**src/rtl/cpu_pkg.sv**
```systemverilog
// cpu_pkg: shared opcodes, forwarding encodings and multiply FSM states for the 8-bit core
package cpu_pkg;
    localparam int DATA_W = 8;

    localparam logic [3:0] OP_ADD   = 4'd0;
    localparam logic [3:0] OP_SUB   = 4'd1;
    localparam logic [3:0] OP_AND   = 4'd2;
    localparam logic [3:0] OP_OR    = 4'd3;
    localparam logic [3:0] OP_XOR   = 4'd4;
    localparam logic [3:0] OP_SLL   = 4'd5;
    localparam logic [3:0] OP_SRL   = 4'd6;
    localparam logic [3:0] OP_SLT   = 4'd7;
    localparam logic [3:0] OP_PASSB = 4'd8;
    localparam logic [3:0] OP_MUL   = 4'd9;

    localparam logic [1:0] FWD_REG   = 2'b00;
    localparam logic [1:0] FWD_WB    = 2'b01;
    localparam logic [1:0] FWD_EXMEM = 2'b10;

    typedef enum logic [1:0] {IDLE, BUSY, DONE} mul_state_t;
endpackage

```
**src/rtl/seq_multiplier.sv**
```systemverilog
// seq_multiplier: shift-add multiplier keeping the low DATA_W product bits, one step per cycle
module seq_multiplier #(
    parameter int DATA_W     = 8,
    parameter int MUL_CYCLES = 8
) (
    input  logic              clk,
    input  logic              reset,
    input  logic              start,
    input  logic              abort,
    input  logic [DATA_W-1:0] a,
    input  logic [DATA_W-1:0] b,
    output logic              busy,
    output logic              done,
    output logic [DATA_W-1:0] product
);
    localparam int CNT_W = $clog2(MUL_CYCLES);

    logic [DATA_W-1:0] mcand, mplier;
    logic [CNT_W-1:0]  cnt;

    assign done = busy && cnt == CNT_W'(MUL_CYCLES - 1);

    // latch operands on start, then add the shifted multiplicand for each set multiplier bit
    always_ff @(posedge clk or negedge reset) begin
        if (!reset) begin
            mcand   <= '0;
            mplier  <= '0;
            product <= '0;
            cnt     <= '0;
            busy    <= 1'b0;
        end else if (abort) begin
            product <= '0;
            cnt     <= '0;
            busy    <= 1'b0;
        end else if (start) begin
            mcand   <= a;
            mplier  <= b;
            product <= '0;
            cnt     <= '0;
            busy    <= 1'b1;
        end else if (busy) begin
            product <= product + (mplier[0] ? mcand : '0);
            mcand   <= mcand << 1;
            mplier  <= mplier >> 1;
            cnt     <= cnt + 1'b1;
            busy    <= !done;
        end
    end
endmodule

```
**src/rtl/execute_stage.sv**
```systemverilog
// execute_stage: forwarding, ALU and EX/MEM register; EXEC_MUL_EN adds the multi-cycle MUL
module execute_stage #(
    parameter int DATA_W     = 8,
    parameter int REG_ADDR_W = 3,
    parameter int MUL_CYCLES = DATA_W
) (
    input  logic                  clk,
    input  logic                  reset,
    input  logic                  valid_in,
    input  logic [3:0]            alu_op,
    input  logic [DATA_W-1:0]     rs1_data,
    input  logic [DATA_W-1:0]     rs2_data,
    input  logic [DATA_W-1:0]     imm,
    input  logic                  use_imm,
    input  logic [REG_ADDR_W-1:0] rd_in,
    input  logic                  reg_write_in,
    input  logic                  mem_read_in,
    input  logic                  mem_write_in,
    input  logic [1:0]            forward_A,
    input  logic [1:0]            forward_B,
    input  logic [DATA_W-1:0]     ex_mem_fwd,
    input  logic [DATA_W-1:0]     wb_data,
    input  logic                  flush,
    output logic [DATA_W-1:0]     alu_result,
    output logic [DATA_W-1:0]     write_data,
    output logic [REG_ADDR_W-1:0] rd_out,
    output logic                  reg_write,
    output logic                  MemRead,
    output logic                  MemWrite,
    output logic [1:0]            forward_B_out,
    output logic                  zero,
    output logic                  valid_out,
    output logic                  stall_out
);
    import cpu_pkg::*;

    logic [DATA_W-1:0] op_a, op_b_rf, op_b, result;
    logic              valid_eff;

    assign valid_eff = valid_in && !flush && !stall_out;

    // operand forwarding; store data always takes the forwarded rs2, never the immediate
    always_comb begin
        op_a    = forward_A == FWD_WB ? wb_data : forward_A == FWD_EXMEM ? ex_mem_fwd : rs1_data;
        op_b_rf = forward_B == FWD_WB ? wb_data : forward_B == FWD_EXMEM ? ex_mem_fwd : rs2_data;
        op_b    = use_imm ? imm : op_b_rf;
    end

`ifdef EXEC_MUL_EN
    mul_state_t        state, state_nx;
    logic              mul_req, mul_start, mul_abort, mul_busy, mul_done, stall;
    logic [DATA_W-1:0] product;

    assign mul_req   = valid_in && alu_op == OP_MUL && !flush;
    assign stall_out = reset && stall;

    seq_multiplier #(.DATA_W(DATA_W), .MUL_CYCLES(MUL_CYCLES)) u_mul (
        .clk     (clk),
        .reset   (reset),
        .start   (mul_start),
        .abort   (mul_abort),
        .a       (op_a),
        .b       (op_b),
        .busy    (mul_busy),
        .done    (mul_done),
        .product (product)
    );

    // multiply FSM state register
    always_ff @(posedge clk or negedge reset) begin
        if (!reset) state <= IDLE;
        else        state <= state_nx;
    end

    // DONE releases the stall so the product is captured as upstream advances past the MUL
    always_comb begin
        state_nx  = state;
        stall     = 1'b0;
        mul_start = 1'b0;
        mul_abort = 1'b0;
        case (state)
            IDLE: if (mul_req) begin
                stall     = 1'b1;
                mul_start = 1'b1;
                state_nx  = BUSY;
            end
            BUSY: begin
                stall     = mul_busy;
                mul_abort = flush;
                state_nx  = flush ? IDLE : mul_done ? DONE : BUSY;
            end
            default: state_nx = IDLE;
        endcase
    end
`else
    assign stall_out = 1'b0;
`endif

    // ALU; unused opcodes give zero while control still passes through
    always_comb begin
        result = '0;
        case (alu_op)
            OP_ADD:   result = op_a + op_b;
            OP_SUB:   result = op_a - op_b;
            OP_AND:   result = op_a & op_b;
            OP_OR:    result = op_a | op_b;
            OP_XOR:   result = op_a ^ op_b;
            OP_SLL:   result = op_a << op_b[2:0];
            OP_SRL:   result = op_a >> op_b[2:0];
            OP_SLT:   result = {{(DATA_W-1){1'b0}}, $signed(op_a) < $signed(op_b)};
            OP_PASSB: result = op_b;
`ifdef EXEC_MUL_EN
            OP_MUL:   result = product;
`endif
            default:  result = '0;
        endcase
    end

    // EX/MEM boundary, updated every cycle; bubbles are written as all-zero
    always_ff @(posedge clk or negedge reset) begin
        if (!reset) begin
            alu_result    <= '0;
            write_data    <= '0;
            rd_out        <= '0;
            reg_write     <= 1'b0;
            MemRead       <= 1'b0;
            MemWrite      <= 1'b0;
            forward_B_out <= '0;
            zero          <= 1'b0;
            valid_out     <= 1'b0;
        end else begin
            alu_result    <= valid_eff ? result : '0;
            write_data    <= valid_eff ? op_b_rf : '0;
            rd_out        <= valid_eff ? rd_in : '0;
            reg_write     <= valid_eff && reg_write_in;
            MemRead       <= valid_eff && mem_read_in;
            MemWrite      <= valid_eff && mem_write_in;
            forward_B_out <= valid_eff ? forward_B : '0;
            zero          <= valid_eff && result == '0;
            valid_out     <= valid_eff;
        end
    end
endmodule

```
**config.mk**
```make
export PLATFORM = ihp-sg13g2
export DESIGN_NAME = execute_stage
export DESIGN_NICKNAME = d
export VERILOG_FILES = /design/src/rtl/cpu_pkg.sv /design/src/rtl/seq_multiplier.sv /design/src/rtl/execute_stage.sv
export SDC_FILE = /design/constraint.sdc
export NUM_CORES = 1
export LEC_CHECK = 0
export BUFFER_PORTS_ARGS = -buffer_cell sg13g2_buf_2
export CORE_MARGIN = 20
export CORE_UTILIZATION = 32
export DETAILED_ROUTE_END_ITERATION = 16
export PLACE_DENSITY = 0.57
export SYNTH_ARGS = -nofsm -noshare
export SYNTH_HDL_FRONTEND = slang
export SYNTH_HIERARCHICAL = 1
export SYNTH_SLANG_ARGS = --single-unit
export TNS_END_PERCENT = 1
```
**constraint.sdc**
```tcl
create_clock -name clk -period 2.57 [get_ports clk]
set_input_delay 0.1285 -clock clk [delete_from_list [all_inputs] [get_ports clk]]
set_output_delay 0.1285 -clock clk [all_outputs]
set_load 0.02 [all_outputs]
```
==> results.toml, run 1 <==
[critical_path]
crit_type = "in -> reg"
crit_start = "forward_B[0]"
arrival_ps = 2320
critPathMaxFanout = 7
crit_path_start_kind = "primary input"
critPathTopFamily = "compound AO/OA/AOI/OAI gates"
worstSetupPathDepth = 12
slowest_stage = "a221oi_1"
crit_chain = "buf_2 > buf_1 > mux2_1 > o21ai_1 > nor2_1 > a221oi_1 > a221oi_1 > nand3_1 > a22oi_1 > nand4_1 > a21o_1 > nor4_2"
crit_end = "zero"
cp_num_buf_inv = 2
worstPathRequired_ps = 2580
endpoint_kind = "flop"
cpMostUsedCell = "a221oi_1"
max_stage_delay_ps = 370

[floorplanning]
io_pins = 86
die_w_um = 179.3
initial_utilization_pct = 32.89
coreArea_sq_mm = 0.01888
rows = 36
tap_cells = 0
die_area_sq_mm = 0.03215
die_y_um = 179.3

[timing]
hold_ws_ps = 134.2
post-route-period-util_pct = 90.13
fanout_violations = 0
tightest_slew_ps = 423.4
rsz0062_at_grt = "false"
hold_viol = 0
relSlewSlack_pct = 83.12
setup_tns_ps = 0
setup_viol = 0
timing.final.crit_period_ps = 2316
slew_violations = 0
fmax_mhz = 431.7

[synthesis]
synth_comb_area_leader = "simple AND/OR/NAND/NOR gates"
synth_cells = 482
synth.distinct_cells = 36
ys_seq_area_share_pct = 20.52
synth_area_sq_mm = 0.006209
yosys_warnings = 3
synthTopCellsByArea = "dfrbpq_1 (21%), mux2_1 (17%), o21ai_1 (6.3%), nor2_1 (4.9%), and2_1 (4.7%)"
synth_fp_nets = 541
synth_top_cell_by_area = "dfrbpq_1"
synth-main-ff-cell = "dfrbpq_1"
synth_seq_cells = 26
synth_compound_area_share_pct = 18.99
synth-xor-area-share_pct = 2.572
yosys.area_share.simple_pct = 30.48
synth_top_area_share_pct = 20.52
muxShareOfSynthArea_pct = 18.50
syn_area_per_cell_sq_um = 12.88

[drt]
viasPerCell = 6.711
ant_nets = 0
vias = 3812
wl_per_cell_um = 30.10
drt-pass1-iter-count = 5
drt-initial-drc-count = 293
drc_errors = 0
wirelength_um = 17100

[power_and_ir_drop]
switching_share_pct = 30.30
leakage_nw = 770.3
finalPower_mw = 1.349
power_density_mw_per_mm2 = 194.5
seq_power_share_pct = 42.6
peakVddDrop_mv = 3.177
pwr-share-comb_pct = 39.7
p_sw_mw = 0.4089
power_frac_clock_pct = 17.8
p_int_mw = 0.9396

[finish]
drive_above_1_share_pct = 17.78
fin_nets = 627
antenna_cells = 0
syn_to_final_growth_pct = 11.75
final_area_sq_mm = 0.006938
fin_util_pct = 36.76

[cts]
cts_buffer_depth = 2
clkTransAtPathRegs_ps = 30
cts_resized = 0
cts_tree = "done"
cts_setup_buffers = 0
ctsHoldBuffers = 0
root_buffer = "buf_8"
htreeDepth = 2
cts-buffers-inserted = 5
cts.sinks = 26

[run]
drv_cap = 0

[grt]
first_global_vias = 3778
grtUsageTotal_pct = 7.165
grt_max_degree = 9
grt-ovfl-total = 0
antenna_found_initial = 0
grt_first_pass_wirelength_um = 26390

[placement]
place_area_sq_mm = 0.006809
dp_hpwl_um = 14740
gp_congestion = 0.5285
io_buffers = 84

[status]
outcome = "complete, no violations"

[worst_hold_path]
min_path_type = "in -> reg"
-- layout by cell type (no fill, tap or decap), drive strengths merged, types with 18 or more instances in the layout --
cell type / netlist / layout
nand2: 32 / 32
nand2b: 21 / 21
dfrbpq: 26 / 26
a21oi: 31 / 31
nor2: 44 / 44
and2: 32 / 32
buf: 47 / 131
a221oi: 18 / 18
mux2: 59 / 59
o21ai: 43 / 43
-- through the flow --
| step | cells | setup WS [ps] |
|---|---|---|
| after detailed placement | 561 | 162.0 |
| after global placement | 561 | 206.0 |
| after CTS | 568 | 304.6 |
| after global routing | 568 | 114.1 |
| final | 568 | 253.8 |
| after floorplan | 482 | 671.7 |
-- power groups by stage --
stage | sequential, mW | combinational [mW] | clock (mW)
3_3_place_gp | 0.579 | 0.524 | 0
4_1_cts | 0.574 | 0.528 | 0.246
2_1_floorplan | 0.591 | 0.375 | 0
5_1_grt | 0.575 | 0.584 | 0.262
6_report | 0.574 | 0.535 | 0.240
3_5_place_dp | 0.579 | 0.526 | 0
-- worst min path at each step --
stage	startpoint	endpoint	slack, ps	cells after the start
2_1_floorplan	mem_read_in	MemRead	220	1
3_3_place_gp	mem_write_in	MemWrite	280	2
3_5_place_dp	rd_in[1]	rd_out[1]	280	2
4_1_cts	rd_in[2]	rd_out[2]	130	2
5_1_grt	rd_in[1]	rd_out[1]	120	2
6_report	rd_in[1]	rd_out[1]	130	2
-- layer usage --
metal / routed length (um) / global-route usage, % / share of wire, % / up-vias
Metal1: - / - / - / 1907
Metal2: 8488 / 17.89 / 50 / 1774
Metal3: 7809 / 11.32 / 46 / 131
Metal4: 797 / 0.1995 / 4.7 / 0
Metal5: 0 / 0 / 0 / -
-- registers in the layout, summed over array words and instances, names as in the netlist --
register / flops
zero: 1
forward_B_out: 2
rd_out: 3
MemWrite: 1
alu_result: 8
reg_write: 1
valid_out: 1
write_data: 8
MemRead: 1
-- cells by family (layout without fill, tap and decap cells) --
family,Yosys count,after routing
DFF,26,26
AOI/OAI and AO/OA,113,113
xor gates and xnor gates,11,11
muxes,61,61
other,1,1
buffers and inverters,59,145
and+or+nand+nor,211,211
-- Yosys cell counts, types with 4 or more instances --
cell,n
nor2b_1,9
and2_1,32
inv_1,11
nor2_1,42
nand2b_1,21
and3_1,4
or3_1,4
or2_1,7
a221oi_1,18
buf_8,6
mux2_1,58
buf_1,27
nand2_1,32
nor4_1,9
nand4_1,11
dfrbpq_1,26
nand3_1,15
o21ai_1,43
a22oi_1,14
a21o_1,7
a21oi_1,30
buf_2,11
nor3_1,15
xnor2_1,8
-- area by class of cell --
class | count | area, sq um
multi-input cells | 396 | 4380
repair buffers | 126 | 1081
clock buffers | 5 | 117.9
tie cells | 1 | 7.258
flip-flops and latches | 26 | 1274
inverters | 12 | 67.13
fillers | 1278 | 11940
clock inverters | 2 | 10.89
Power figures use the tool's default switching activity.
==> run 2, diff against run 1 <==
Settings changed: CELL_PAD_IN_SITES_DETAIL_PLACEMENT from default to 1, CELL_PAD_IN_SITES_GLOBAL_PLACEMENT from default to 2, PLACE_DENSITY 0.57 to 0.83.
==> run 2 against run 1 <==
  * Non-clock buffer count is 5 higher
  * Flip-flop and latch count stayed put
  * Clock-buffer cell count stayed put
  * Largest power group unchanged
  * Highest routed layer is now Metal5
==> results.toml, run 2 (synthesized netlist as in run 1, its figures left out) <==
[critical_path]
critPathMaxFanout = 7
arrival_ps = 2320
worstPathRequired_ps = 2570
endpoint_kind = "flop"
crit_type = "in -> reg"
crit_path_start_kind = "primary input"

[finish]
final_cell_mix = "buf_2 (86), mux2_1 (58), buf_1 (45)"
drive_above_1_share_pct = 17.10
syn_to_final_growth_pct = 12.16
fin_util_pct = 36.89
n_fill_cell = 1445
fin_nets = 632
layout_commonest_cell = "buf_2"
antenna_cells = 0
fin_cells = 573
reg_top3 = "alu_result x8, write_data x8, rd_out x3"

[grt]
grt_first_pass_wirelength_um = 28320
grt-ovfl-total = 0
grtUsageTotal_pct = 7.754
grt_max_degree = 9
antenna_found_initial = 0
first_global_vias = 3979

[cts]
htreeDepth = 2
cts_setup_buffers = 0
cts-buffers-inserted = 5
clkTransAtPathRegs_ps = 30
cts_resized = 0
root_buffer = "buf_8"
cts.sinks = 26
cts_tree = "done"
ctsHoldBuffers = 0
cts_buffer_depth = 2

[floorplanning]
tap_cells = 0
die_w_um = 179.3
initial_utilization_pct = 32.89
die_area_sq_mm = 0.03215
die_y_um = 179.3
io_pins = 86
coreArea_sq_mm = 0.01888
rows = 36

[power_and_ir_drop]
seq_power_share_pct = 42.0
leakage_nw = 718.2
switching_share_pct = 31.06
p_int_mw = 0.9411
finalPower_mw = 1.366
p_sw_mw = 0.4244
power_density_mw_per_mm2 = 196.2
pwr-share-comb_pct = 40.1
peakVddDrop_mv = 2.382
power_frac_clock_pct = 17.9

[drt]
wl_per_cell_um = 32.41
ant_nets = 0
wirelength_um = 18570
vias = 3939
drc_errors = 0
drt-initial-drc-count = 252
drt-pass1-iter-count = 4
viasPerCell = 6.874

[timing]
fanout_violations = 0
fmax_mhz = 431.6
timing.final.crit_period_ps = 2317
setup_tns_ps = 0
tightest_slew_ps = 441.3
slew_violations = 0
setup_slack_ps = 252.8
relSlewSlack_pct = 82.40
post-route-period-util_pct = 90.16
hold_viol = 0
rsz0062_at_grt = "false"
setup_viol = 0

[placement]
gp_congestion = 0.5389
dp_hpwl_um = 16070
io_buffers = 84
dp_cells = 566
dpl_worst_slack_ps = 101.4

[worst_hold_path]
min_path_type = "in -> reg"

[status]
outcome = "complete, no violations"

[run]
drv_cap = 0
[run 2: cell count changes in the layout (fill, tap and decap cells not counted), sizes merged]
| cell | before | now |
|---|---|---|
| buf | 131 | 136 |
[run 2: power by group through the flow]
stage	Clock [mW]	Combinational [mW]	Sequential, mW
2_1_floorplan	0	0.375	0.591
3_3_place_gp	0	0.528	0.579
3_5_place_dp	0	0.542	0.579
4_1_cts	0.249	0.543	0.574
5_1_grt	0.262	0.599	0.575
6_report	0.244	0.548	0.574
[run 2: layer usage]
| layer | vias to the layer above | global-route usage [%] | wire, um |
|---|---|---|---|
| Metal1 | 1919 | - | - |
| Metal2 | 1892 | 20.36 | 10010 |
| Metal3 | 122 | 11.65 | 7864 |
| Metal4 | 6 | 0 | 648 |
| Metal5 | - | 0 | 46 |
[run 2: cell type report]
type	count	area [sq um]	area share (%)
clock buffers	5	117.9	1.694
clock inverters	2	10.89	0.1563
inverters	12	67.13	0.9640
multi-input cells	396	4380	62.90
flip-flops and latches	26	1274	18.29
tie cells	1	7.258	0.1042
repair buffers	131	1107	15.89
[run 2: worst max-delay path, stage by stage]
cell	delay [ps]
buf_2	90
buf_1	190
buf_1	250
mux2_1	220
mux2_1	140
a21oi_1	250
o21ai_1	150
a221oi_1	200
o21ai_1	90
nor4_1	220
nand3_1	110
a21o_1	160
nor4_2	130
[run 2: worst paths after layout]
kind / start / to / cells after the start
worst max-delay path: forward_B[0] / zero / 13
worst min-delay path: mem_write_in / MemWrite / 2
max in group asynchronous: reset / write_data[7] / 2
min in group asynchronous: reset / rd_out[1] / 1
[run 2: metrics by stage]
step,instance area [sq um],hold slack (ps)
2_1_floorplan,6209,215.0
3_5_place_dp,6835,280.2
4_1_cts,6964,125.5
5_1_grt,6964,126.0
6_report,6964,132.2
3_3_place_gp,6835,281.5
==> run 3, diff against run 2 <==
Settings changed: CORE_UTILIZATION 32 to 25, PLACE_DENSITY 0.83 to 0.68.
==> run 3 against run 2 <==
  * Hold slack hardly changed
  * Final cell count is 0.52% higher
  * Global-route usage is 1.3 points lower
==> results.toml, run 3 (synthesized netlist as in run 1, its figures left out) <==
[status]
outcome = "complete, no violations"

[timing]
setup_viol = 0
post-route-period-util_pct = 89.54
fmax_mhz = 434.6
relSlewSlack_pct = 81.26
hold_viol = 0
slew_violations = 0
rsz0062_at_grt = "false"
timing.final.crit_period_ps = 2301
fanout_violations = 0
tightest_slew_ps = 470.0
setup_tns_ps = 0

[power_and_ir_drop]
leakage_nw = 1019
power_density_mw_per_mm2 = 197.3
peakVddDrop_mv = 3.077

[finish]
fin_nets = 635
reg_top3 = "alu_result x8, write_data x8, rd_out x3"
drive_above_1_share_pct = 16.84
final_area_sq_mm = 0.006984
antenna_cells = 0
n_fill_cell = 1830
layout_commonest_cell = "buf_2"
syn_to_final_growth_pct = 12.48
final_cell_mix = "buf_2 (85), mux2_1 (58), buf_1 (49)"

[critical_path]
critPathTopFamily = "compound AO/OA/AOI/OAI gates"
critPathMaxFanout = 8
endpoint_kind = "flop"
crit_path_start_kind = "primary input"
cp_num_buf_inv = 2
worstPathRequired_ps = 2570
slowest_stage = "a221oi_1"
crit_type = "in -> reg"
arrival_ps = 2310
max_stage_delay_ps = 380
crit_chain = "buf_2 > buf_1 > mux2_1 > o21ai_1 > nor2_1 > a221oi_1 > a221oi_1 > nand4_1 > a22oi_1 > nand4_1 > a21o_1 > nor4_2"

[floorplanning]
die_y_um = 197.6
die_w_um = 197.6
tap_cells = 0
initial_utilization_pct = 26.16
rows = 40
die_area_sq_mm = 0.03904
coreArea_sq_mm = 0.02373
io_pins = 86

[placement]
io_buffers = 84
place_area_sq_mm = 0.006855
dp_hpwl_um = 16700
gp_congestion = 0.5529

[grt]
antenna_found_initial = 0
first_global_vias = 3999
grt_first_pass_wirelength_um = 29110
grt_max_degree = 9
grt-ovfl-total = 0
grtUsageTotal_pct = 6.470

[cts]
cts_setup_buffers = 0
cts.sinks = 26
root_buffer = "buf_8"
cts-buffers-inserted = 5
cts_resized = 0
clkTransAtPathRegs_ps = 30
htreeDepth = 2
ctsHoldBuffers = 0
cts_buffer_depth = 2
cts_tree = "done"

[worst_hold_path]
min_path_type = "in -> reg"
min_path_cells = 2
holdCritStartpoint = "reg_write_in"
whs_endpoint = "reg_write"

[drt]
wl_metal4_um = 499
drt-pass1-iter-count = 4
wl_metal3_um = 8829
viasPerCell = 6.573
drt-initial-drc-count = 217
ant_nets = 0
wirelength_um = 19300
vias = 3786
drc_errors = 0
metal2_length_um = 9976
wl_per_cell_um = 33.51

[run]
drv_cap = 0
-- run 3: changes by cell type in the layout (fill, tap and decap cells not counted), sizes merged --
| cell | change |
|---|---|
| buf | +3 |
-- run 3: stage by stage --
step	hold WS, ps	total power [mW]	utilization (%)	setup slack [ps]	instances
6_report	131.9	1.378	29.43	268.9	576
5_1_grt	120.1	1.449	29.43	84.20	576
4_1_cts	123.5	1.382	29.43	250.2	576
3_5_place_dp	281.7	1.129	28.88	98.62	569
3_3_place_gp	279.2	1.120	28.88	188.2	569
2_1_floorplan	215.0	0.9656	-	671.7	482
-- run 3: area by class of cell --
class,instances,area (sq um),share of cell area [%]
Clock buffer,5,117.9,1.689
Inverter,12,67.13,0.9613
Tie cell,1,7.258,0.1039
Timing Repair Buffer,134,1127,16.13
Multi-Input combinational cell,396,4380,62.72
Sequential cell,26,1274,18.24
Clock inverter,2,10.89,0.1559
-- run 3: worst max-delay path by stage --
stage / cells after the start / end / startpoint / slack (ps)
detailed placement: 13 / zero / forward_B[0] / 100
floorplan: 12 / zero / forward_B[0] / 670
CTS: 13 / zero / forward_B[0] / 250
global placement: 13 / zero / forward_B[0] / 190
global route: 13 / zero / forward_B[0] / 80
finish: 12 / zero / forward_B[0] / 270
-- run 3: power breakdown --
group	switching, mW	internal, mW
combinational	0.327	0.225
clock	0.104	0.146
sequential	0.00291	0.571
-- run 3: metal layers --
| layer | vias up | part of all wire [%] | track usage [%] |
|---|---|---|---|
| Metal3 | 85 | 46 | 10.54 |
| Metal5 | - | 0 | 0 |
| Metal1 | 1924 | - | - |
| Metal4 | 0 | 2.6 | 0 |
| Metal2 | 1777 | 52 | 15.93 |
